==> config.mk <==
export PLATFORM = asap7
export DESIGN_NAME = elevator_request_queue_flat
export DESIGN_NICKNAME = d
export VERILOG_FILES = /design/src/rtl/elevator_request_queue_pkg.sv /design/src/rtl/elevator_request_queue_if.sv /design/src/rtl/elevator_request_queue_button_conditioner.sv /design/src/rtl/elevator_request_queue.sv /design/src/flat_wrapper.sv
export SDC_FILE = /design/constraint.sdc
export NUM_CORES = 1
export LEC_CHECK = 0
export ABC_AREA = 0
export ABC_CLOCK_PERIOD_IN_PS = 215
export BUFFER_PORTS_ARGS = -buffer_cell BUFx4_ASAP7_75t_R
export CORE_ASPECT_RATIO = 2
export CORE_MARGIN = 2
export CORE_UTILIZATION = 50
export CORNER = TC
export CTS_BUF_LIST = BUFx4_ASAP7_75t_R
export CTS_CLUSTER_SIZE = 8
export DETAILED_ROUTE_END_ITERATION = 8
export PLACE_DENSITY = 0.69
export SETUP_SLACK_MARGIN = 20.0
export SLEW_MARGIN = 20
export SYNTH_ARGS = -nofsm -noshare
export SYNTH_HDL_FRONTEND = slang
export SYNTH_HIERARCHICAL = 1
export SYNTH_MINIMUM_KEEP_SIZE = 0
export SYNTH_SLANG_ARGS = --single-unit
==> constraint.sdc <==
# times in ps, capacitances in fF
create_clock -name clock -period 215 [get_ports clock]
set_input_delay 10.75 -clock clock [delete_from_list [all_inputs] [get_ports clock]]
set_output_delay 10.75 -clock clock [all_outputs]
set_load 0.5 [all_outputs]
==> src/rtl/elevator_request_queue_pkg.sv <==
// rtl/elevator_request_queue_pkg.sv - shared floor/direction encodings and floor helpers
package elevator_request_queue_pkg;

  localparam int MAX_FLOORS = 32;

  typedef enum logic [1:0] {
    DIR_STOP    = 2'd0,
    DIR_UP      = 2'd1,
    DIR_DOWN    = 2'd2,
    DIR_ILLEGAL = 2'd3
  } dir_e;

  // Floor numbers are 1-based; 0 or anything past MAX_FLOORS yields an all-zero vector.
  function automatic logic [MAX_FLOORS-1:0] floor_onehot(input logic [MAX_FLOORS-1:0] n);
    if (n == '0) return '0;
    return MAX_FLOORS'(1) << (n - MAX_FLOORS'(1));
  endfunction

endpackage

==> src/rtl/elevator_request_queue_if.sv <==
// rtl/elevator_request_queue_if.sv - request-queue link between queue writer and elevator controller
interface elevator_request_queue_if #(
  parameter int floor = 6
);

  logic [floor-1:0] queueUp;
  logic [floor-1:0] queueDown;
  logic [floor-1:0] queueinside;
  logic             pendingAny;
  logic             pendingAbove;
  logic             pendingBelow;
  logic [floor-1:0] currentFloor;
  logic             serviceValid;
  logic [1:0]       serviceDir;

  modport master (
    output queueUp, queueDown, queueinside, pendingAny, pendingAbove, pendingBelow,
    input  currentFloor, serviceValid, serviceDir
  );

  modport slave (
    input  queueUp, queueDown, queueinside, pendingAny, pendingAbove, pendingBelow,
    output currentFloor, serviceValid, serviceDir
  );

endinterface

==> src/rtl/elevator_request_queue_button_conditioner.sv <==
// rtl/elevator_request_queue_button_conditioner.sv - synchronize, debounce and edge-detect one raw button
module button_conditioner #(
  parameter int DEBOUNCE = 4
) (
  input  logic clock,
  input  logic reset_n,
  input  logic raw,
  output logic press_pulse
);

  localparam int CW = $clog2(DEBOUNCE + 1);

  logic          sync1;
  logic          sync2;
  logic          level;
  logic          level_d;
  logic [CW-1:0] cnt;

  always_ff @(posedge clock) begin
    if (!reset_n) begin
      sync1       <= 1'b0;
      sync2       <= 1'b0;
      level       <= 1'b0;
      level_d     <= 1'b0;
      cnt         <= '0;
      press_pulse <= 1'b0;
    end else begin
      sync1       <= raw;
      sync2       <= sync1;
      level_d     <= level;
      press_pulse <= level & ~level_d;
      // Any sample matching the accepted level restarts the stability count.
      if (sync2 != level) begin
        if (cnt == CW'(DEBOUNCE - 1)) begin
          level <= sync2;
          cnt   <= '0;
        end else begin
          cnt <= cnt + CW'(1);
        end
      end else begin
        cnt <= '0;
      end
    end
  end

endmodule

==> src/rtl/elevator_request_queue.sv <==
// rtl/elevator_request_queue.sv - latches conditioned hall/car calls and clears them on service
module elevator_request_queue
  import elevator_request_queue_pkg::*;
#(
  parameter int floor    = 6,
  parameter int DEBOUNCE = 4
) (
  input  logic                     clock,
  input  logic                     reset_n,
  input  logic [floor-1:0]         btnUp,
  input  logic [floor-1:0]         btnDown,
  input  logic [floor-1:0]         btnInside,
  elevator_request_queue_if.master rq
);

  // No up call from the top floor, no down call from the ground floor.
  localparam logic [floor-1:0] UP_MASK   = ~(floor'(1) << (floor - 1));
  localparam logic [floor-1:0] DOWN_MASK = ~floor'(1);

  logic [floor-1:0]      press_up, press_down, press_inside;
  logic [floor-1:0]      q_up, q_down, q_inside;
  logic [floor-1:0]      clr_up, clr_down, clr_inside;
  logic [floor-1:0]      f, all_q, below_mask, above_mask;
  logic [MAX_FLOORS-1:0] f_wide;
  logic                  in_range;
  dir_e                  dir;

  for (genvar i = 0; i < floor; i++) begin : g_btn
    button_conditioner #(.DEBOUNCE(DEBOUNCE)) u_up (
      .clock(clock), .reset_n(reset_n), .raw(btnUp[i]), .press_pulse(press_up[i])
    );
    button_conditioner #(.DEBOUNCE(DEBOUNCE)) u_down (
      .clock(clock), .reset_n(reset_n), .raw(btnDown[i]), .press_pulse(press_down[i])
    );
    button_conditioner #(.DEBOUNCE(DEBOUNCE)) u_inside (
      .clock(clock), .reset_n(reset_n), .raw(btnInside[i]), .press_pulse(press_inside[i])
    );
  end

  assign f_wide   = floor_onehot(MAX_FLOORS'(rq.currentFloor));
  assign f        = f_wide[floor-1:0];
  assign in_range = (f != '0) && (f_wide[MAX_FLOORS-1:floor] == '0);
  assign dir      = dir_e'(rq.serviceDir);

  always_comb begin
    clr_up     = '0;
    clr_down   = '0;
    clr_inside = '0;
    if (rq.serviceValid && in_range) begin
      case (dir)
        DIR_STOP: begin
          clr_up     = f;
          clr_down   = f;
          clr_inside = f;
        end
        DIR_UP: begin
          clr_up     = f;
          clr_inside = f;
        end
        DIR_DOWN: begin
          clr_down   = f;
          clr_inside = f;
        end
        default: ;
      endcase
    end
  end

  // Clear is applied after set so a press landing on the serviced floor is dropped.
  always_ff @(posedge clock) begin
    if (!reset_n) begin
      q_up     <= '0;
      q_down   <= '0;
      q_inside <= '0;
    end else begin
      q_up     <= (q_up | press_up) & ~clr_up & UP_MASK;
      q_down   <= (q_down | press_down) & ~clr_down & DOWN_MASK;
      q_inside <= (q_inside | press_inside) & ~clr_inside;
    end
  end

  assign all_q      = q_up | q_down | q_inside;
  assign below_mask = f - floor'(1);
  assign above_mask = ~(below_mask | f);

  assign rq.queueUp      = q_up;
  assign rq.queueDown    = q_down;
  assign rq.queueinside  = q_inside;
  assign rq.pendingAny   = |all_q;
  assign rq.pendingAbove = in_range && |(all_q & above_mask);
  assign rq.pendingBelow = in_range && |(all_q & below_mask);

endmodule
==> src/flat_wrapper.sv <==
// flat-port wrapper written by rule: the top's interface ports become plain ports
module elevator_request_queue_flat import elevator_request_queue_pkg::*;
#(
  parameter int floor    = 6,
  parameter int DEBOUNCE = 4
)
  (clock, reset_n, btnUp, btnDown, btnInside, rq_queueUp, rq_queueDown, rq_queueinside, rq_pendingAny, rq_pendingAbove, rq_pendingBelow, rq_currentFloor, rq_serviceValid, rq_serviceDir);
  elevator_request_queue_if #(.floor(floor)) rq_i ();
  input  logic clock;
  input  logic reset_n;
  input  logic [floor-1:0] btnUp;
  input  logic [floor-1:0] btnDown;
  input  logic [floor-1:0] btnInside;
  output wire logic [$bits(rq_i.queueUp)-1:0] rq_queueUp;
  output wire logic [$bits(rq_i.queueDown)-1:0] rq_queueDown;
  output wire logic [$bits(rq_i.queueinside)-1:0] rq_queueinside;
  output wire logic [$bits(rq_i.pendingAny)-1:0] rq_pendingAny;
  output wire logic [$bits(rq_i.pendingAbove)-1:0] rq_pendingAbove;
  output wire logic [$bits(rq_i.pendingBelow)-1:0] rq_pendingBelow;
  input wire logic [$bits(rq_i.currentFloor)-1:0] rq_currentFloor;
  input wire logic [$bits(rq_i.serviceValid)-1:0] rq_serviceValid;
  input wire logic [$bits(rq_i.serviceDir)-1:0] rq_serviceDir;
  assign rq_queueUp = rq_i.queueUp;
  assign rq_queueDown = rq_i.queueDown;
  assign rq_queueinside = rq_i.queueinside;
  assign rq_pendingAny = rq_i.pendingAny;
  assign rq_pendingAbove = rq_i.pendingAbove;
  assign rq_pendingBelow = rq_i.pendingBelow;
  assign rq_i.currentFloor = rq_currentFloor;
  assign rq_i.serviceValid = rq_serviceValid;
  assign rq_i.serviceDir = rq_serviceDir;
  elevator_request_queue #(.floor(floor), .DEBOUNCE(DEBOUNCE)) u_core (.clock(clock), .reset_n(reset_n), .btnUp(btnUp), .btnDown(btnDown), .btnInside(btnInside), .rq(rq_i));
endmodule
==> asap7_excerpts/config.mk <==
# From asap7/config.mk (excerpt)
# A value set with ?= is a default, which the design's own settings replace.
export DONT_USE_CELLS          = *x1p*_ASAP7* *xp*_ASAP7*
export DONT_USE_CELLS          += SDF* ICG*
export IO_PLACER_H             ?= M4
export IO_PLACER_V             ?= M5
export MIN_ROUTING_LAYER       ?= M2
export MIN_CLK_ROUTING_LAYER   ?= M4
export MAX_ROUTING_LAYER       ?= M7
==> asap7_excerpts/tech.lef <==
# From asap7/lef/asap7_tech_1x_201209.lef (excerpt)
LAYER M2
  TYPE ROUTING ;
  DIRECTION HORIZONTAL ;
  WIDTH 0.018 ;
  PITCH 0.045 0.036 ;
END M2
LAYER M3
  TYPE ROUTING ;
  DIRECTION VERTICAL ;
  PITCH 0.036 ;
  WIDTH 0.018 ;
END M3
LAYER M4
  TYPE ROUTING ;
  DIRECTION HORIZONTAL ;
  PITCH 0.048 ;
  WIDTH 0.024 ;
END M4
LAYER M5
  TYPE ROUTING ;
  DIRECTION VERTICAL ;
  PITCH 0.048 ;
  WIDTH 0.024 ;
END M5
LAYER M6
  TYPE ROUTING ;
  DIRECTION HORIZONTAL ;
  PITCH 0.064 ;
  WIDTH 0.032 ;
END M6
LAYER M7
  TYPE ROUTING ;
  DIRECTION VERTICAL ;
  PITCH 0.064 ;
  WIDTH 0.032 ;
  TYPE ROUTING ;
  DIRECTION VERTICAL ;
END M7
# From asap7/lef/asap7sc7p5t_28_R_1x_220121a.lef (excerpt)
SITE asap7sc7p5t
  CLASS CORE ;
  SIZE 0.054 BY 0.270 ;
END asap7sc7p5t
==> asap7_excerpts/setRC.tcl <==
# From asap7/setRC.tcl (excerpt)
# Resistance in kohm and capacitance in fF, per um of wire. Final timing uses extracted values instead.
set_layer_rc -layer M2 -resistance 4.62311E-02 -capacitance 1.84542E-01
set_layer_rc -layer M3 -resistance 3.63251E-02 -capacitance 1.53955E-01
set_layer_rc -layer M4 -resistance 2.03083E-02 -capacitance 1.89434E-01
set_layer_rc -layer M5 -resistance 1.93005E-02 -capacitance 1.71593E-01
set_layer_rc -layer M6 -resistance 1.18619E-02 -capacitance 1.76146E-01
set_layer_rc -layer M7 -resistance 1.25311E-02 -capacitance 1.47030E-01
set_wire_rc -signal -resistance 3.23151E-02 -capacitance 1.73323E-01
set_wire_rc -clock -resistance 5.13971E-02 -capacitance 1.44549E-01
==> asap7_excerpts/cells.lib <==
/* Parts of the Liberty data used for synthesis and timing (excerpt, values as in the source). It
   holds, for a selection of cell families, the type with the most total area after synthesis (run
   1). It also covers part of the worst setup path after synthesis (run 1). Delay tables are given
   for some arcs of that path, cut to the rows and columns near its slews and loads. Of an arc's
   conditions, only those that set its delay on the path are kept. Units and nominal conditions, the
   same in each file, are given once. Everything else is left out. */
/* asap7/lib/NLDM/asap7sc7p5t_INVBUF_RVT_TT_nldm_220122.lib.gz */
library (asap7sc7p5t_INVBUF_RVT_TT_nldm_211120) {
  delay_model : table_lookup;
  capacitive_load_unit (1,ff);
  leakage_power_unit : "1pW";
  time_unit : "1ps";
  voltage_unit : "1V";
  nom_temperature : 25;
  nom_voltage : 0.7;
  operating_conditions (PVT_0P7V_25C) {
    process : 1;
    temperature : 25;
    voltage : 0.7;
  }
  cell (INVx1_ASAP7_75t_R) {
    area : 0.04374;
    leakage_power () {
      value : 51.1588;
    }
    pin (Y) {
      direction : output;
      function : "!A";
    }
    pin (A) {
      direction : input;
      capacitance : 0.619928;
      rise_capacitance : 0.619928;
      fall_capacitance : 0.619647;
    }
  }
}
/* asap7/lib/NLDM/asap7sc7p5t_OA_RVT_TT_nldm_211120.lib.gz */
library (asap7sc7p5t_OA_RVT_TT_nldm_211120) {
  lu_table_template (delay_template_7x7_x1) {
    variable_1 : input_net_transition;
    variable_2 : total_output_net_capacitance;
  }
  cell (OA211x2_ASAP7_75t_R) {
    area : 0.11664;
    pin (Y) {
      direction : output;
      function : "(A1 * B * C) + (A2 * B * C)";
      timing () {
        related_pin : "C";
        timing_sense : positive_unate;
        timing_type : combinational;
        when : "(A1 * A2 * B)";
        cell_fall (delay_template_7x7_x1) {
          index_1 ("10, 20, 40");
          index_2 ("1.44, 2.88");
          values ( \
            "38.6479, 42.7264", \
            "42.104, 46.1781", \
            "49.774, 53.8421" \
          );
        }
      }
    }
    pin (A1) {
      direction : input;
      capacitance : 0.488092;
      rise_capacitance : 0.483123;
      fall_capacitance : 0.488092;
    }
    pin (A2) {
      direction : input;
      capacitance : 0.516908;
      rise_capacitance : 0.516651;
      fall_capacitance : 0.516908;
    }
    pin (B) {
      direction : input;
      capacitance : 0.393812;
      rise_capacitance : 0.393812;
      fall_capacitance : 0.387549;
    }
    pin (C) {
      direction : input;
      capacitance : 0.404454;
      rise_capacitance : 0.404454;
      fall_capacitance : 0.395856;
    }
  }
  cell (OA21x2_ASAP7_75t_R) {
    area : 0.10206;
    leakage_power () {
      value : 177.822;
    }
    pin (Y) {
      direction : output;
      function : "(A1 * B) + (A2 * B)";
    }
    pin (A1) {
      direction : input;
      capacitance : 0.554684;
      rise_capacitance : 0.547145;
      fall_capacitance : 0.554684;
    }
    pin (A2) {
      direction : input;
      capacitance : 0.584891;
      rise_capacitance : 0.583924;
      fall_capacitance : 0.584891;
    }
    pin (B) {
      direction : input;
      capacitance : 0.572654;
      rise_capacitance : 0.572654;
      fall_capacitance : 0.565111;
    }
  }
}
/* asap7/lib/NLDM/asap7sc7p5t_SEQ_RVT_TT_nldm_220123.lib */
library (asap7sc7p5t_SEQ_RVT_TT_nldm_220123) {
  cell (DFFHQNx1_ASAP7_75t_R) {
    area : 0.2916;
    leakage_power () {
      value : 229.737;
    }
    pin (QN) {
      direction : output;
      function : "IQN";
    }
    pin (CLK) {
      direction : input;
      capacitance : 0.474736;
      rise_capacitance : 0.474467;
      fall_capacitance : 0.474736;
    }
    pin (D) {
      direction : input;
      capacitance : 0.558822;
      rise_capacitance : 0.558822;
      fall_capacitance : 0.555706;
    }
    ff (IQN,IQNN) {
      clocked_on : "CLK";
      next_state : "!D";
    }
  }
}
/* asap7/lib/NLDM/asap7sc7p5t_SIMPLE_RVT_TT_nldm_211120.lib.gz */
library (asap7sc7p5t_SIMPLE_RVT_TT_nldm_211120) {
  lu_table_template (delay_template_7x7_x1) {
    variable_1 : input_net_transition;
    variable_2 : total_output_net_capacitance;
  }
  cell (AND3x1_ASAP7_75t_R) {
    area : 0.08748;
    leakage_power () {
      value : 100.76;
    }
    pin (Y) {
      direction : output;
      function : "(A * B * C)";
    }
    pin (A) {
      direction : input;
      capacitance : 0.589755;
      rise_capacitance : 0.589102;
      fall_capacitance : 0.589755;
    }
    pin (B) {
      direction : input;
      capacitance : 0.553015;
      rise_capacitance : 0.553015;
      fall_capacitance : 0.541101;
    }
    pin (C) {
      direction : input;
      capacitance : 0.55229;
      rise_capacitance : 0.55229;
      fall_capacitance : 0.539277;
    }
  }
  cell (NAND2x1_ASAP7_75t_R) {
    area : 0.08748;
    pin (Y) {
      direction : output;
      function : "(!A) + (!B)";
      timing () {
        related_pin : "A";
        timing_sense : negative_unate;
        timing_type : combinational;
        cell_rise (delay_template_7x7_x1) {
          index_1 ("10, 20");
          index_2 ("0.72, 1.44, 2.88");
          values ( \
            "12.0925, 15.154, 20.9162", \
            "15.7507, 18.7545, 24.5881" \
          );
        }
      }
    }
    pin (A) {
      direction : input;
      capacitance : 0.990183;
      rise_capacitance : 0.990183;
      fall_capacitance : 0.953971;
    }
    pin (B) {
      direction : input;
      capacitance : 0.990331;
      rise_capacitance : 0.988843;
      fall_capacitance : 0.990331;
    }
  }
  cell (OR2x2_ASAP7_75t_R) {
    area : 0.08748;
    pin (Y) {
      direction : output;
      function : "(A) + (B)";
      timing () {
        related_pin : "A";
        timing_sense : positive_unate;
        timing_type : combinational;
        cell_fall (delay_template_7x7_x1) {
          index_1 ("5, 10, 20");
          index_2 ("2.88, 5.76, 11.52");
          values ( \
            "26.7255, 32.4017, 42.4112", \
            "28.09, 33.7801, 43.8243", \
            "30.695, 36.3814, 46.4346" \
          );
        }
      }
    }
    pin (A) {
      direction : input;
      capacitance : 0.506717;
      rise_capacitance : 0.495458;
      fall_capacitance : 0.506717;
    }
    pin (B) {
      direction : input;
      capacitance : 0.520764;
      rise_capacitance : 0.520764;
      fall_capacitance : 0.519559;
    }
  }
  cell (OR3x1_ASAP7_75t_R) {
    area : 0.08748;
    pin (Y) {
      direction : output;
      function : "(A) + (B) + (C)";
      timing () {
        related_pin : "B";
        timing_sense : positive_unate;
        timing_type : combinational;
        cell_fall (delay_template_7x7_x1) {
          index_1 ("10, 20, 40");
          index_2 ("0.72, 1.44");
          values ( \
            "28.5706, 32.1562", \
            "30.9661, 34.5532", \
            "35.4464, 39.0772" \
          );
        }
      }
      timing () {
        related_pin : "C";
        timing_sense : positive_unate;
        timing_type : combinational;
        cell_fall (delay_template_7x7_x1) {
          index_1 ("20, 40, 80");
          index_2 ("2.88, 5.76, 11.52");
          values ( \
            "40.6799, 50.9759, 70.111", \
            "44.4442, 54.7112, 73.8859", \
            "50.0861, 60.5315, 79.814" \
          );
        }
      }
    }
    pin (A) {
      direction : input;
      capacitance : 0.591509;
      rise_capacitance : 0.591509;
      fall_capacitance : 0.589412;
    }
    pin (B) {
      direction : input;
      capacitance : 0.553062;
      rise_capacitance : 0.541743;
      fall_capacitance : 0.553062;
    }
    pin (C) {
      direction : input;
      capacitance : 0.553348;
      rise_capacitance : 0.540973;
      fall_capacitance : 0.553348;
    }
  }
  cell (XOR2x1_ASAP7_75t_R) {
    area : 0.17496;
    leakage_power () {
      value : 232.071;
    }
    pin (Y) {
      direction : output;
      function : "(A * !B) + (!A * B)";
    }
    pin (A) {
      direction : input;
      capacitance : 1.519;
      rise_capacitance : 1.519;
      fall_capacitance : 1.50278;
    }
    pin (B) {
      direction : input;
      capacitance : 1.52258;
      rise_capacitance : 1.52258;
      fall_capacitance : 1.4808;
    }
  }
}
* Word-level counts from Yosys, hierarchy flattened
Index checks and enable logic that the tools add are counted.
** Storage, ports and cells
- Logic and storage cells :: 286
- Register bits :: 153
- Output and inout port bits :: 21
- Bits of input ports :: 29
** Cells by class
- $add $sub $neg :: 19
- Eq/ne operators :: 36
- Shift-type cells :: 1
- Reduce and logical (&&, ||, !) cells :: 48
- Muxes and demuxes :: 9
- Bitwise gates (word level) :: 67
** Operators with widths (count)
- $mux W32 :: 2
- $reduce_or A3 Y1 :: 18
- $add A3 B1 Y3 const B :: 17
- $eq A3 B2 Y1 const B :: 17
- $not A1 Y1 :: 35
- $reduce_and A2 Y1 :: 17
- $shl A1 B32 Y32 const A :: 1
- $logic_not A26 Y1 :: 1
- $and A6 B6 Y6 :: 4
- $mux W6 :: 4
- $or A6 B6 Y6 :: 4
- $not A6 Y6 :: 3
- $reduce_or A6 Y1 :: 3
- $and A1 B1 Y1 :: 17
- $ne A1 B1 Y1 :: 17
- $mux W5 :: 2
- $sub A6 B1 Y7 const B :: 1
- $logic_not A6 Y1 :: 1
- $or A5 B6 Y6 :: 1
- $reduce_bool A6 Y1 :: 1
- $sub A6 B1 Y6 const B :: 1
- $and A5 B5 Y5 :: 1
- $not A5 Y5 :: 1
- $or A5 B5 Y5 :: 1
- other kinds (6) :: 10

* Longest topological paths before layout
Gate-level depths: netlist (run 1).
- Depth after elaboration :: 9
- Gate-level depth with buffers :: 6
- Gate-level depth less buffers :: 5

* By module
The synthesis (run 1) kept the hierarchy.
** Modules (own cells, without submodules)
- button_conditioner :: times used 16, area an instance 3.893 um^2, cells an instance 25, sequential area each 2.333 um^2
- elevator_request_queue :: times used 1, area an instance 13.443 um^2, cells an instance 117, sequential area each 4.666 um^2

* Worst setup path after synthesis (run 1)
No wires, ideal clock.
- Path type :: input port to output port
- Start :: input port rq_currentFloor[4]
- End :: output port rq_pendingAbove
- Cell stages on the path :: 5
- Arrival :: 164.0 ps
- Data required time :: 204.2 ps
- Buffers on the path :: 0
- Slack :: 40.3 ps
- Cells stage by stage :: OR2x2 -> OR3x1 -> OR3x1 -> OA211x2 -> NAND2x1
** Between the ends
- Longest elaborated chain between the ends :: 9
- Elaborated cells on any way between the ends :: 14
- Classes of those cells :: add/sub (2); shift (1); mux (2); bitwise (3); reduce/logical (6)
** Ends and longest elaborated chain
- from (decl) :: line flat_wrapper.sv:20 : input wire logic [$bits(rq_i.currentFloor)-1:0] rq_currentFloor;
- $sub A6 B1 Y7 or $logic_not A6 Y1 (tied branches) :: line elevator_request_queue_pkg.sv:16, elevator_request_queue_pkg.sv:15
- $shl A1 B32 Y32 or $mux W1 (tied branches) :: line elevator_request_queue_pkg.sv:16, elevator_request_queue_pkg.sv:15
- $mux W32 (*) :: line elevator_request_queue_pkg.sv:16 : return MAX_FLOORS'(1) << (n - MAX_FLOORS'(1));
- $sub A6 B1 Y6 :: line elevator_request_queue.sv:83 : assign below_mask = f - floor'(1);
- $or A6 B6 Y6 :: line elevator_request_queue.sv:84 : assign above_mask = ~(below_mask | f);
- $not A6 Y6 :: line elevator_request_queue.sv:84
- $and A6 B6 Y6 :: line elevator_request_queue.sv:90 : assign rq.pendingAbove = in_range && |(all_q & above_mask);
- $reduce_or A6 Y1 :: line elevator_request_queue.sv:90
- $logic_and A1 B1 Y1 (*) :: line elevator_request_queue.sv:90
- to (decl) :: line flat_wrapper.sv:18 : output wire logic [$bits(rq_i.pendingAbove)-1:0] rq_pendingAbove;
Mark *: on every way between the ends. The rest lies on a longest branch, timed or not.

* Worst setup path after layout (run 1)
- Start :: register u_core.q_inside[2] (netlist: u_core/rq.queueinside[2])
- End :: output port rq_pendingAbove
** Between the ends
- Longest elaborated chain between the ends :: 4
** Ends and longest elaborated chain
- from (decl) :: line elevator_request_queue.sv:21 : logic [floor-1:0] q_up, q_down, q_inside;
- from (signal assigned) :: line elevator_request_queue.sv:78 : q_inside <= (q_inside | press_inside) & ~clr_inside;
- $or A6 B6 Y6 :: line elevator_request_queue.sv:82 : assign all_q = q_up | q_down | q_inside;
- $and A6 B6 Y6 :: line elevator_request_queue.sv:90
- $reduce_or A6 Y1 :: line elevator_request_queue.sv:90
- $logic_and A1 B1 Y1 :: line elevator_request_queue.sv:90
Every way passes these cells.

* The excerpt's cells in the synthesized netlist (run 1)
** Instances and area
- DFFHQNx1 :: count 144, total area 41.990 um^2
- AND3x1 :: count 54, total area 4.724 um^2
- INVx1 :: count 89, total area 3.893 um^2
- OA21x2 :: count 33, total area 3.368 um^2
- XOR2x1 :: count 16, total area 2.799 um^2
- OA211x2 :: count 18, total area 2.100 um^2
- NAND2x1 :: count 20, total area 1.750 um^2
- OR2x2 :: count 18, total area 1.575 um^2
- OR3x1 :: count 4, total area 0.350 um^2
- other types (16) :: count 121, total area 13.180 um^2
- total :: count 517, total area 75.729 um^2

* Worst setup path after synthesis (run 1), arc by arc
No wires, ideal clock.
** Start of the path
- Path type :: input port to output port
- Arrival at the input port :: 10.8 ps
** Arc by arc
- OR2x2 :: arc A -> Y, edge in and out fall -> fall, slew at the input 0.0 ps, load 4.19 fF, cell delay 27.9 ps
- OR3x1 :: arc C -> Y, edge in and out fall -> fall, slew at the input 20.3 ps, load 3.66 fF, cell delay 43.5 ps
- OR3x1 :: arc B -> Y, edge in and out fall -> fall, slew at the input 31.1 ps, load 0.40 fF, cell delay 31.8 ps
- OA211x2 :: arc C -> Y, edge in and out fall -> fall, slew at the input 10.1 ps, load 0.95 fF, cell delay 37.3 ps
- NAND2x1 :: arc A -> Y, edge in and out fall -> rise, slew at the input 13.9 ps, load 0.50 fF, cell delay 12.6 ps
** At the end point
- Arrival :: 164.0 ps
- Data required time :: 204.2 ps
- Slack :: 40.3 ps

==> results.cfg, run 1 <==
[timing]
post-route-period-util_pct = 125
setup_viol = 3
min_period_ps = 269
tightest_slew_ps = 83.8
rsz0062_at_grt = yes
fin_ws_ps = -54.2
clock.fmax_mhz = 3710
finalMaxSlewViolations = 0
slew-limit-headroom_pct = 73.8
finalHoldViolCount = 0
skew_ps = 5.68

[worst_hold_path]
whs_path_depth = 4
hold_class = in -> reg

[cells_and_area]
final_cells = 788
multi_input_area_um2 = 29.3
final_area_um2 = 92.7
drive_gt1_share_pct = 45.9
final_common_cell = DFFHQNx1
area_growth_syn_to_layout_pct = 22.4
nNetsFinal = 678
fillers = 752
layout.area.seq_um2 = 42.0
antenna_cells = 0
final_cell_mix = DFFHQNx1 (144), INVx1 (88), BUFx4 (55)

[routing]
vias = 4391
drt-total-wl_um = 1090
drt-vias-per-instance = 5.57
routedWlPerCell_um = 1.38
drtAntennaViolNets = 0
dr.pass1.iters = 3
drt_first_iter_violations = 96
drc = 0

[global_routing]
grt_max_degree = 34
top_usage_layer = M3
gr-total-overflow = 0
grt.m2_usage_pct = 9.37
use_m3_pct = 11.2
grt_pass1_wl_um = 1830
grt_pass1_vias = 4381
grtUsageTotal_pct = 5.06
use_m4_pct = 1.89

[power_and_ir_drop]
vdd_ir_drop_max_mv = 7.09
powerDensity_mw_per_mm2 = 14600
finalPower_mw = 1.35
p_leak_nw = 89.7

[clock_tree]
clkSinkCount = 144
cts_buffers = 17
clkLatencyLatePin_ps = 75
cts_tree = done
cts.clk_slew.worst_paths_ps = 26
clockBufferDepth = 2
cts.htree.levels = 4
root_buffer = BUFx4

[critical_path]
crit_path_top_delay_cell = DFFHQNx1
critPathKind = reg -> out
cp-end-kind = output port
rr_worst_depth = 2
crit_fanout = 3
worstPathCellList = AND3x1 -> OR3x1 -> OA211x2 -> NAND2x1 -> BUFx4
cpPeakStageDelay_ps = 56
start_kind = flip-flop
crit_required_ps = 204
critical_path_arrival_ps = 258

[synth]
yosysWarnings = 49
syn_area_um2 = 75.7
syn_avg_cell_area_um2 = 0.146
yosys_register_bits = 144
syn-instance-count = 517
ys.flop_type = DFFHQNx1
synth_cell_types = 25
yosysSeqAreaShare_pct = 55.4
synthArstFlopShare_pct = 0

[placement]
dp.cells = 696
gp_congestion = 0.530
dpl_cell_area_um2 = 84.9
port_buffers = 45
dp_hpwl_um = 797

[outcome]
status = complete, but fails checks
violations = negative setup slack

[floorplanning]
ios = 50
die_w_um = 12.7
rows = 63
core_area_um2 = 147
dieArea_um2 = 272
die_h_um = 21.4
initial_core_util_pct = 51.5

[flow_run]
drv_cap = 0
==> final cells by class <==
cell class / instances / share of cell area (%)
Timing Repair Buffer: 117 / 11.4
Tap cell: 126 / 3.96
Multi-Input combinational cell: 278 / 31.6
Clock inverter: 14 / 1.45
Tie cell: 2 / 0.0944
Clock buffer: 18 / 1.98
Inverter: 89 / 4.23
Sequential cell: 144 / 45.3
==> power by group <==
part | switching, mW | total, mW | leakage, nW | internal, mW
combinational | 0.0346 | 0.0818 | 54.5 | 0.0471
sequential | 0.00737 | 0.804 | 31.8 | 0.797
clock | 0.292 | 0.469 | 3.42 | 0.177
==> worst paths after layout <==
path                                    startpoint                                   end  slack, ps
setup / recovery          u_core/rq.queueinside[2]                       rq_pendingAbove        -54
hold / removal                     rq_serviceValid                  u_core/rq.queueUp[0]          5
setup reg to reg        u_core/g_btn[0].u_up/level           u_core/g_btn[0].u_up/cnt[2]         58
hold reg to reg   u_core/g_btn[1].u_inside/level_d  u_core/g_btn[1].u_inside/press_pulse         43
==> kinds of logic after synthesis <==
logic type,synth area share [%]
flops,55.4
simple gates,21.1
other cells,0.0578
xor+xnor,7.30
compound gates,10.3
buf+inv,5.81
==> sequential cells by signal, summed over array words and instances (netlist names) <==
register,cells
u_core/g_btn.u_inside/cnt,18
u_core/g_btn.u_up/cnt,15
u_core/g_btn.u_down/cnt,15
u_core/g_btn.u_inside/level,6
u_core/g_btn.u_inside/level_d,6
u_core/g_btn.u_inside/press_pulse,6
u_core/g_btn.u_inside/sync1,6
u_core/g_btn.u_inside/sync2,6
u_core/rq.queueinside,6
u_core/g_btn.u_up/level,5
u_core/g_btn.u_up/level_d,5
u_core/g_btn.u_up/press_pulse,5
u_core/g_btn.u_up/sync1,5
u_core/g_btn.u_up/sync2,5
u_core/g_btn.u_down/level,5
u_core/g_btn.u_down/level_d,5
u_core/g_btn.u_down/press_pulse,5
u_core/g_btn.u_down/sync1,5
u_core/g_btn.u_down/sync2,5
u_core/rq.queueDown,5
u_core/rq.queueUp,5
==> per-stage QoR <==
step | hold WS [ps] | TNS [ps] | util, % | worst slack [ps]
floorplan | 12.6 | 0 | - | 40.3
global placement | 41.2 | 0 | 57.7 | 0.607
detailed placement | 41.4 | -1.86 | 57.7 | -1.86
CTS | 1.20 | -149 | 62.7 | -56.8
global route | 1.30 | -178 | 63.1 | -64.7
finish | 4.95 | -143 | 63.1 | -54.2
==> what timing repair did <==
item,4_1_cts,5_1_grt
pin swaps,5,2
gates resized for setup,4,8
endpoints found under the setup margin,3,12
setup buffers,2,4
endpoints found under the hold margin,41,1
hold buffers,53,1
gates cloned,0,0
==> worst max-delay path, delay by kind of cell (launching register included) <==
family | cells | cell delay (ps)
AOI/OAI and AO/OA | 1 | 36
buffers and inverters | 1 | 24
DFF | 1 | 56
and+or+nand+nor | 3 | 67
==> routing by layer <==
layer / routed length [um] / up-vias
M1: - / 1902
M2: 405 / 2345
M3: 588 / 115
M4: 59 / 29
M5: 34 / 0
M6: 0 / 0
M7: 0 / -
==> synthesized netlist by cell type (all sizes together), types with 2 or more instances <==
cell      n  area share (%)
OAI21    16             2.5
AND3     54             6.2
OR4       2            0.27
INV      89             5.1
NAND2    20             2.3
XOR2     32             7.1
NOR2      3            0.35
AO21      2            0.23
AND2     50             5.8
DFFHQN  144              55
OA21     33             4.4
OA211    18             2.8
OR2      18             2.1
OR3       4            0.46
AND4     16             2.5
BUF       5            0.67
OR5       5            0.77
(Power assumes the default switching activity.)
==> inputs of run 2 (changes only) <==
CORE_ASPECT_RATIO = 1.1   (was 2)
==> run 2 against run 1 <==
The flow still finishes with violations (negative setup slack). Clock power fell by 5.1%. Fmax up 2.1%. Critical path depth stayed put. Via count grew 0.32%. Combinational power fell by 1%. Utilization decreased by 1.6 points. Count of clock-buffer cells in the layout is 3 higher. Sequential cell count is the same. Largest cell class unchanged.
==> results.cfg, run 2 (synthesized netlist as in run 1, its figures left out) <==
[outcome]
status = complete, but fails checks
violations = negative setup slack

[worst_hold_path]
hold_class = in -> reg
worstHoldStart = rq_currentFloor[3]

[floorplanning]
initial_core_util_pct = 51.2
die_w_um = 15.7
dieArea_um2 = 266
die_h_um = 16.9
core_area_um2 = 148
rows = 47
ios = 50

[global_routing]
grt_pass1_wl_um = 1820
grtUsageTotal_pct = 5.20
grt_pass1_vias = 4338
gr-total-overflow = 0
grt_max_degree = 37

[placement]
gp_congestion = 0.539
dpl_cell_area_um2 = 83.7
port_buffers = 45
dp.cells = 663
dp_hpwl_um = 775

[cells_and_area]
final_area_um2 = 91.1
nNetsFinal = 676
fillers = 777
top_register = u_core/g_btn.u_inside/cnt
multi_input_area_um2 = 29.3
drive_gt1_share_pct = 45.7
largest_register_ffs = 18
final_common_cell = DFFHQNx1
area_growth_syn_to_layout_pct = 20.2
reg.largest.list = u_core/g_btn.u_inside/cnt x18, u_core/g_btn.u_up/cnt x15, u_core/g_btn.u_down/cnt x15
layout.area.seq_um2 = 42.0
fin_util_pct = 61.5
final_cell_mix = DFFHQNx1 (144), INVx1 (88), BUFx4 (57)
antenna_cells = 0
final_cells = 753

[routing]
top_layer = M5
drtAntennaViolNets = 0
m3_wirelength_um = 522
wl_m4_um = 71
wl_m2_um = 451
drt-total-wl_um = 1080
dr.pass1.iters = 3
vias = 4405
drc = 0
drt-vias-per-instance = 5.85
drt_first_iter_violations = 165
routedWlPerCell_um = 1.44

[critical_path]
crit_buf_inv = 1
cp-end-kind = output port
crit_path_top_delay_cell = DFFHQNx1
cpPeakStageDelay_ps = 55
critPathKind = reg -> out
crit_required_ps = 204
regToRegStartpoint = u_core/g_btn[5].u_inside/level
critical_path_arrival_ps = 253
start_kind = flip-flop
critPathTopFamily = simple AND/OR/NAND/NOR gates
worstSetupStartpoint = u_core/rq.queueinside[3]
worstPathCellList = AND3x2 -> OR3x1 -> OA211x2 -> NAND2x1 -> BUFx4f
crit_fanout = 3

[timing]
tightest_slew_ps = 54.8
min_period_ps = 264
slew-limit-headroom_pct = 82.9
fin_ws_ps = -48.6
post-route-period-util_pct = 123
finalHoldViolCount = 0
setup_viol = 3
rsz0062_at_grt = yes
fin_tns_setup_ps = -124
skew_ps = 4.13
clock.fmax_mhz = 3790
finalMaxSlewViolations = 0

[clock_tree]
clkLatencyLatePin_ps = 73
clockBufferDepth = 2
clkSinkCount = 144
root_buffer = BUFx4
cts.htree.levels = 4
cts.clk_slew.worst_paths_ps = 22
cts_tree = done
cts_buffers = 17

[power_and_ir_drop]
switching_share_pct = 22.6
p_clk_share_pct = 33.4
seq_power_share_pct = 60.5
power.combinational.fraction_pct = 6.1
p_switching_mw = 0.301
p_leak_nw = 88.6
powerDensity_mw_per_mm2 = 14600
p_int_mw = 1.03
vdd_ir_drop_max_mv = 3.71

[flow_run]
drv_cap = 0
-- run 2: layout make-up --
class                           instances  share of cell area [%]
Timing Repair Buffer                  115                    11.3
Sequential cell                       144                    46.1
Clock inverter                         10                   0.673
Tap cell                               94                    3.01
Tie cell                                2                  0.0961
Multi-Input combinational cell        278                    32.2
Clock buffer                           21                    2.35
Inverter                               89                    4.31
-- run 2: worst min-delay path, cell delays in order --
cell and delay [ps]:
BUFx4 23, OR5x1 23, OA21x2 22
-- run 2: metrics by stage --
| stage | worst slack (ps) | power, mW | hold slack, ps |
|---|---|---|---|
| detailed placement | -8.55 | 0.902 | 41.4 |
| CTS | -53.0 | 1.34 | 0.248 |
| floorplan | 40.3 | 0.872 | 12.6 |
| global placement | -2.73 | 0.901 | 41.3 |
| finish | -48.6 | 1.33 | 7.79 |
| global route | -62.3 | 1.37 | 1.92 |
-- run 2: power groups by stage --
stage / logic [mW] / registers (mW) / clock network (mW)
CTS: 0.0804 / 0.805 / 0.456
global placement: 0.0633 / 0.838 / 0
global route: 0.0850 / 0.805 / 0.481
finish: 0.0810 / 0.805 / 0.445
floorplan: 0.0347 / 0.837 / 0
detailed placement: 0.0644 / 0.838 / 0
-- run 2: per-layer routing --
metal,up-vias,GRT usage (%)
M7,-,0
M6,0,0
M5,0,2.11
M4,41,2.38
M3,139,10.4
M2,2327,10.5
M1,1898,-
-- run 2: repair_timing --
item | in CTS | in global routing
pin swaps | 6 | 2
endpoints found under the hold margin | 31 | 2
gates resized for setup | 6 | 7
hold buffers | 53 | 2
setup buffers | 1 | 3
setup endpoints to repair | 3 | 9
-- run 2: final timing paths --
kind / end / slack (ps) / depth (start not counted)
worst max register to register: u_core/g_btn[5].u_inside/cnt[2] / 61 / 2
worst max-delay path: rq_pendingAbove / -49 / 5
worst min register to register: u_core/g_btn[1].u_up/press_pulse / 46 / 1
worst min-delay path: u_core/rq.queueDown[5] / 8 / 3
==> inputs of run 3 (changes only) <==
ABC_AREA = 1   (was 0)
PLACE_DENSITY = 0.68   (was 0.69)
==> run 3 against run 2 <==
The run still ends with negative setup slack unresolved. Fmax down 4.1%. Worst setup slack worse by 11 ps. Register-to-register slack better by 5 ps. Clock power up 3%. First-iteration DRC count down 50%. Die area up 4.6%. Clock skew up 1.3 ps. Critical endpoint is now rq_pendingBelow. Largest power group unchanged. Highest routed layer unchanged.
==> results.cfg, run 3 <==
[outcome]
status = complete, but fails checks
violations = negative setup slack

[power_and_ir_drop]
powerDensity_mw_per_mm2 = 14000
vdd_ir_drop_max_mv = 3.80
finalPower_mw = 1.37
p_leak_nw = 89.9

[global_routing]
grt_pass1_wl_um = 1990
gr-total-overflow = 0
grt_max_degree = 34
grtUsageTotal_pct = 5.45
grt_pass1_vias = 4540

[critical_path]
critical_path_arrival_ps = 264
crit_required_ps = 204
reg2reg_slack_ps = 66
critPathKind = reg -> out
start_kind = flip-flop
cp-end-kind = output port
crit_fanout = 3

[cells_and_area]
area_growth_syn_to_layout_pct = 21.1
largest_register_ffs = 18
layout.area.seq_um2 = 42.0
final_cell_mix = DFFHQNx1 (144), NOR2x1 (104), INVx1 (73)
drive_gt1_share_pct = 39.1
final_area_um2 = 97.4
fillers = 815
final_common_cell = DFFHQNx1
antenna_cells = 0
top_register = u_core/g_btn.u_inside/cnt
reg.largest.list = u_core/g_btn.u_inside/cnt x18, u_core/g_btn.u_up/cnt x15, u_core/g_btn.u_down/cnt x15
final_cells = 822
nNetsFinal = 742
fin_util_pct = 62.7
multi_input_area_um2 = 33.3

[floorplanning]
initial_core_util_pct = 51.8
die_h_um = 17.3
dieArea_um2 = 278
rows = 48
die_w_um = 16.1
core_area_um2 = 155
ios = 50

[routing]
wl_m2_um = 513
drc = 0
drtAntennaViolNets = 0
wl_m4_um = 56
drt-vias-per-instance = 5.54
vias = 4553
top_layer = M5
drt-total-wl_um = 1180
routedWlPerCell_um = 1.44
drt_first_iter_violations = 83
dr.pass1.iters = 3
m3_wirelength_um = 563

[timing]
post-route-period-util_pct = 128
fin_ws_ps = -60.0
finalHoldViolCount = 0
skew_ps = 5.43
slew-limit-headroom_pct = 79.0
min_period_ps = 275
rsz0062_at_grt = yes
setup_viol = 3
finalMaxSlewViolations = 0
clock.fmax_mhz = 3640
tightest_slew_ps = 67.2

[flow_run]
drv_cap = 0

[clock_tree]
cts.htree.levels = 4
cts_tree = done
clkSinkCount = 144
clkLatencyLatePin_ps = 74
cts.clk_slew.worst_paths_ps = 23
cts_buffers = 17
clockBufferDepth = 2
root_buffer = BUFx4

[synth]
syn_area_um2 = 80.4
ys_top_cells_by_count = DFFHQNx1 (144), NOR2x1 (104), INVx1 (81)
yosys.area.top_type_share_pct = 52.2
syn-instance-count = 573
yosysWarnings = 49
synth_cell_types = 27
synthArstFlopShare_pct = 0
syn_avg_cell_area_um2 = 0.140
ys.flop_type = DFFHQNx1
yosysMostFrequentCell = DFFHQNx1
yosysSeqAreaShare_pct = 52.2
synthTopCellsByArea = DFFHQNx1 (52%), NOR2x1 (11%), AND2x2 (7.5%)
yosys_register_bits = 144
synth_top_area_cell = DFFHQNx1

[placement]
dpl_cell_area_um2 = 88.5
dp.cells = 720
gp_congestion = 0.543
pre_cts_slack_ps = 4.25
port_buffers = 45
dp_hpwl_um = 875

[worst_hold_path]
hold_class = in -> reg
## run 3: cell types whose count changed after synthesis, sizes merged, moves of 14 or more
| cell | delta |
|---|---|
| NOR2 | +106 |
| AND3 | -34 |
| OA21 | -28 |
| AND2 | +19 |
| OR2 | -18 |
| NAND3 | +17 |
| AND4 | -15 |
| XOR2 | -15 |
| OA211 | -14 |
## run 3: report_power, final
part           switching [mW]  leakage [nW]  internal [mW]
sequential            0.00680          31.8          0.797
clock                   0.280          3.21          0.179
combinational          0.0527          55.0         0.0505
total                   0.339          89.9           1.03
## run 3: path summary, 6_finish.rpt
kind                                                      from                        endpoint  depth (start not counted)
worst min-delay path                        rq_currentFloor[3]          u_core/rq.queueDown[3]                          5
worst max-delay path                  u_core/rq.queueinside[2]                 rq_pendingBelow                          7
worst min register to register  u_core/g_btn[0].u_inside/sync1  u_core/g_btn[0].u_inside/sync2                          1
worst max register to register      u_core/g_btn[1].u_up/level     u_core/g_btn[1].u_up/cnt[2]                          3
## run 3: per-layer routing
layer | up-vias | track usage [%]
M1 | 2021 | -
M2 | 2383 | 11.6
M3 | 110 | 10.6
M4 | 39 | 1.90
M5 | 0 | 2.46
M6 | 0 | 0
M7 | - | 0
## run 3: critical path, stage by stage (launching register included)
cell and delay (ps):
DFFHQNx1 60, NAND3x1 35, OAI21x1 16, AND2x2 23, NAND2x1 12, NOR2x1 13, AOI21x1 14, BUFx4f 18
## run 3: per-stage QoR
| stage | TNS (ps) | hold WS (ps) |
|---|---|---|
| 2_1_floorplan | 0 | 11.3 |
| 3_3_place_gp | 0 | 41.3 |
| 3_5_place_dp | 0 | 41.4 |
| 4_1_cts | -178 | 2.30 |
| 5_1_grt | -218 | 1.68 |
| 6_report | -171 | 5.99 |
## run 3: final cells by class
cell class	instances	area share, %
clock buffers	19	1.99
clock inverters	13	0.944
inverters	99	5.12
multi-input cells	326	34.2
flip-flops and latches	144	43.1
well taps	96	2.88
tie cells	2	0.0899
repair buffers	123	11.6
## run 3: cells by family (layout without fill, tap and decap cells)
group | Yosys count | after routing | synth area share, %
XOR/XNOR | 17 | 17 | 3.39
AND/OR/NAND/NOR | 252 | 252 | 29.7
other | 1 | 2 | 0.0544
buffers and inverters | 102 | 254 | 6.27
AO/OA/AOI/OAI | 57 | 57 | 8.40
flip-flops | 144 | 144 | 52.2
## run 3: repair_timing
item | in CTS | in global routing
resized for setup | 14 | 20
endpoints found under the setup margin | 6 | 14
pin swaps | 11 | 6
setup buffers | 7 | 5
endpoints found under the hold margin | 32 | 0
hold buffers | 58 | 0
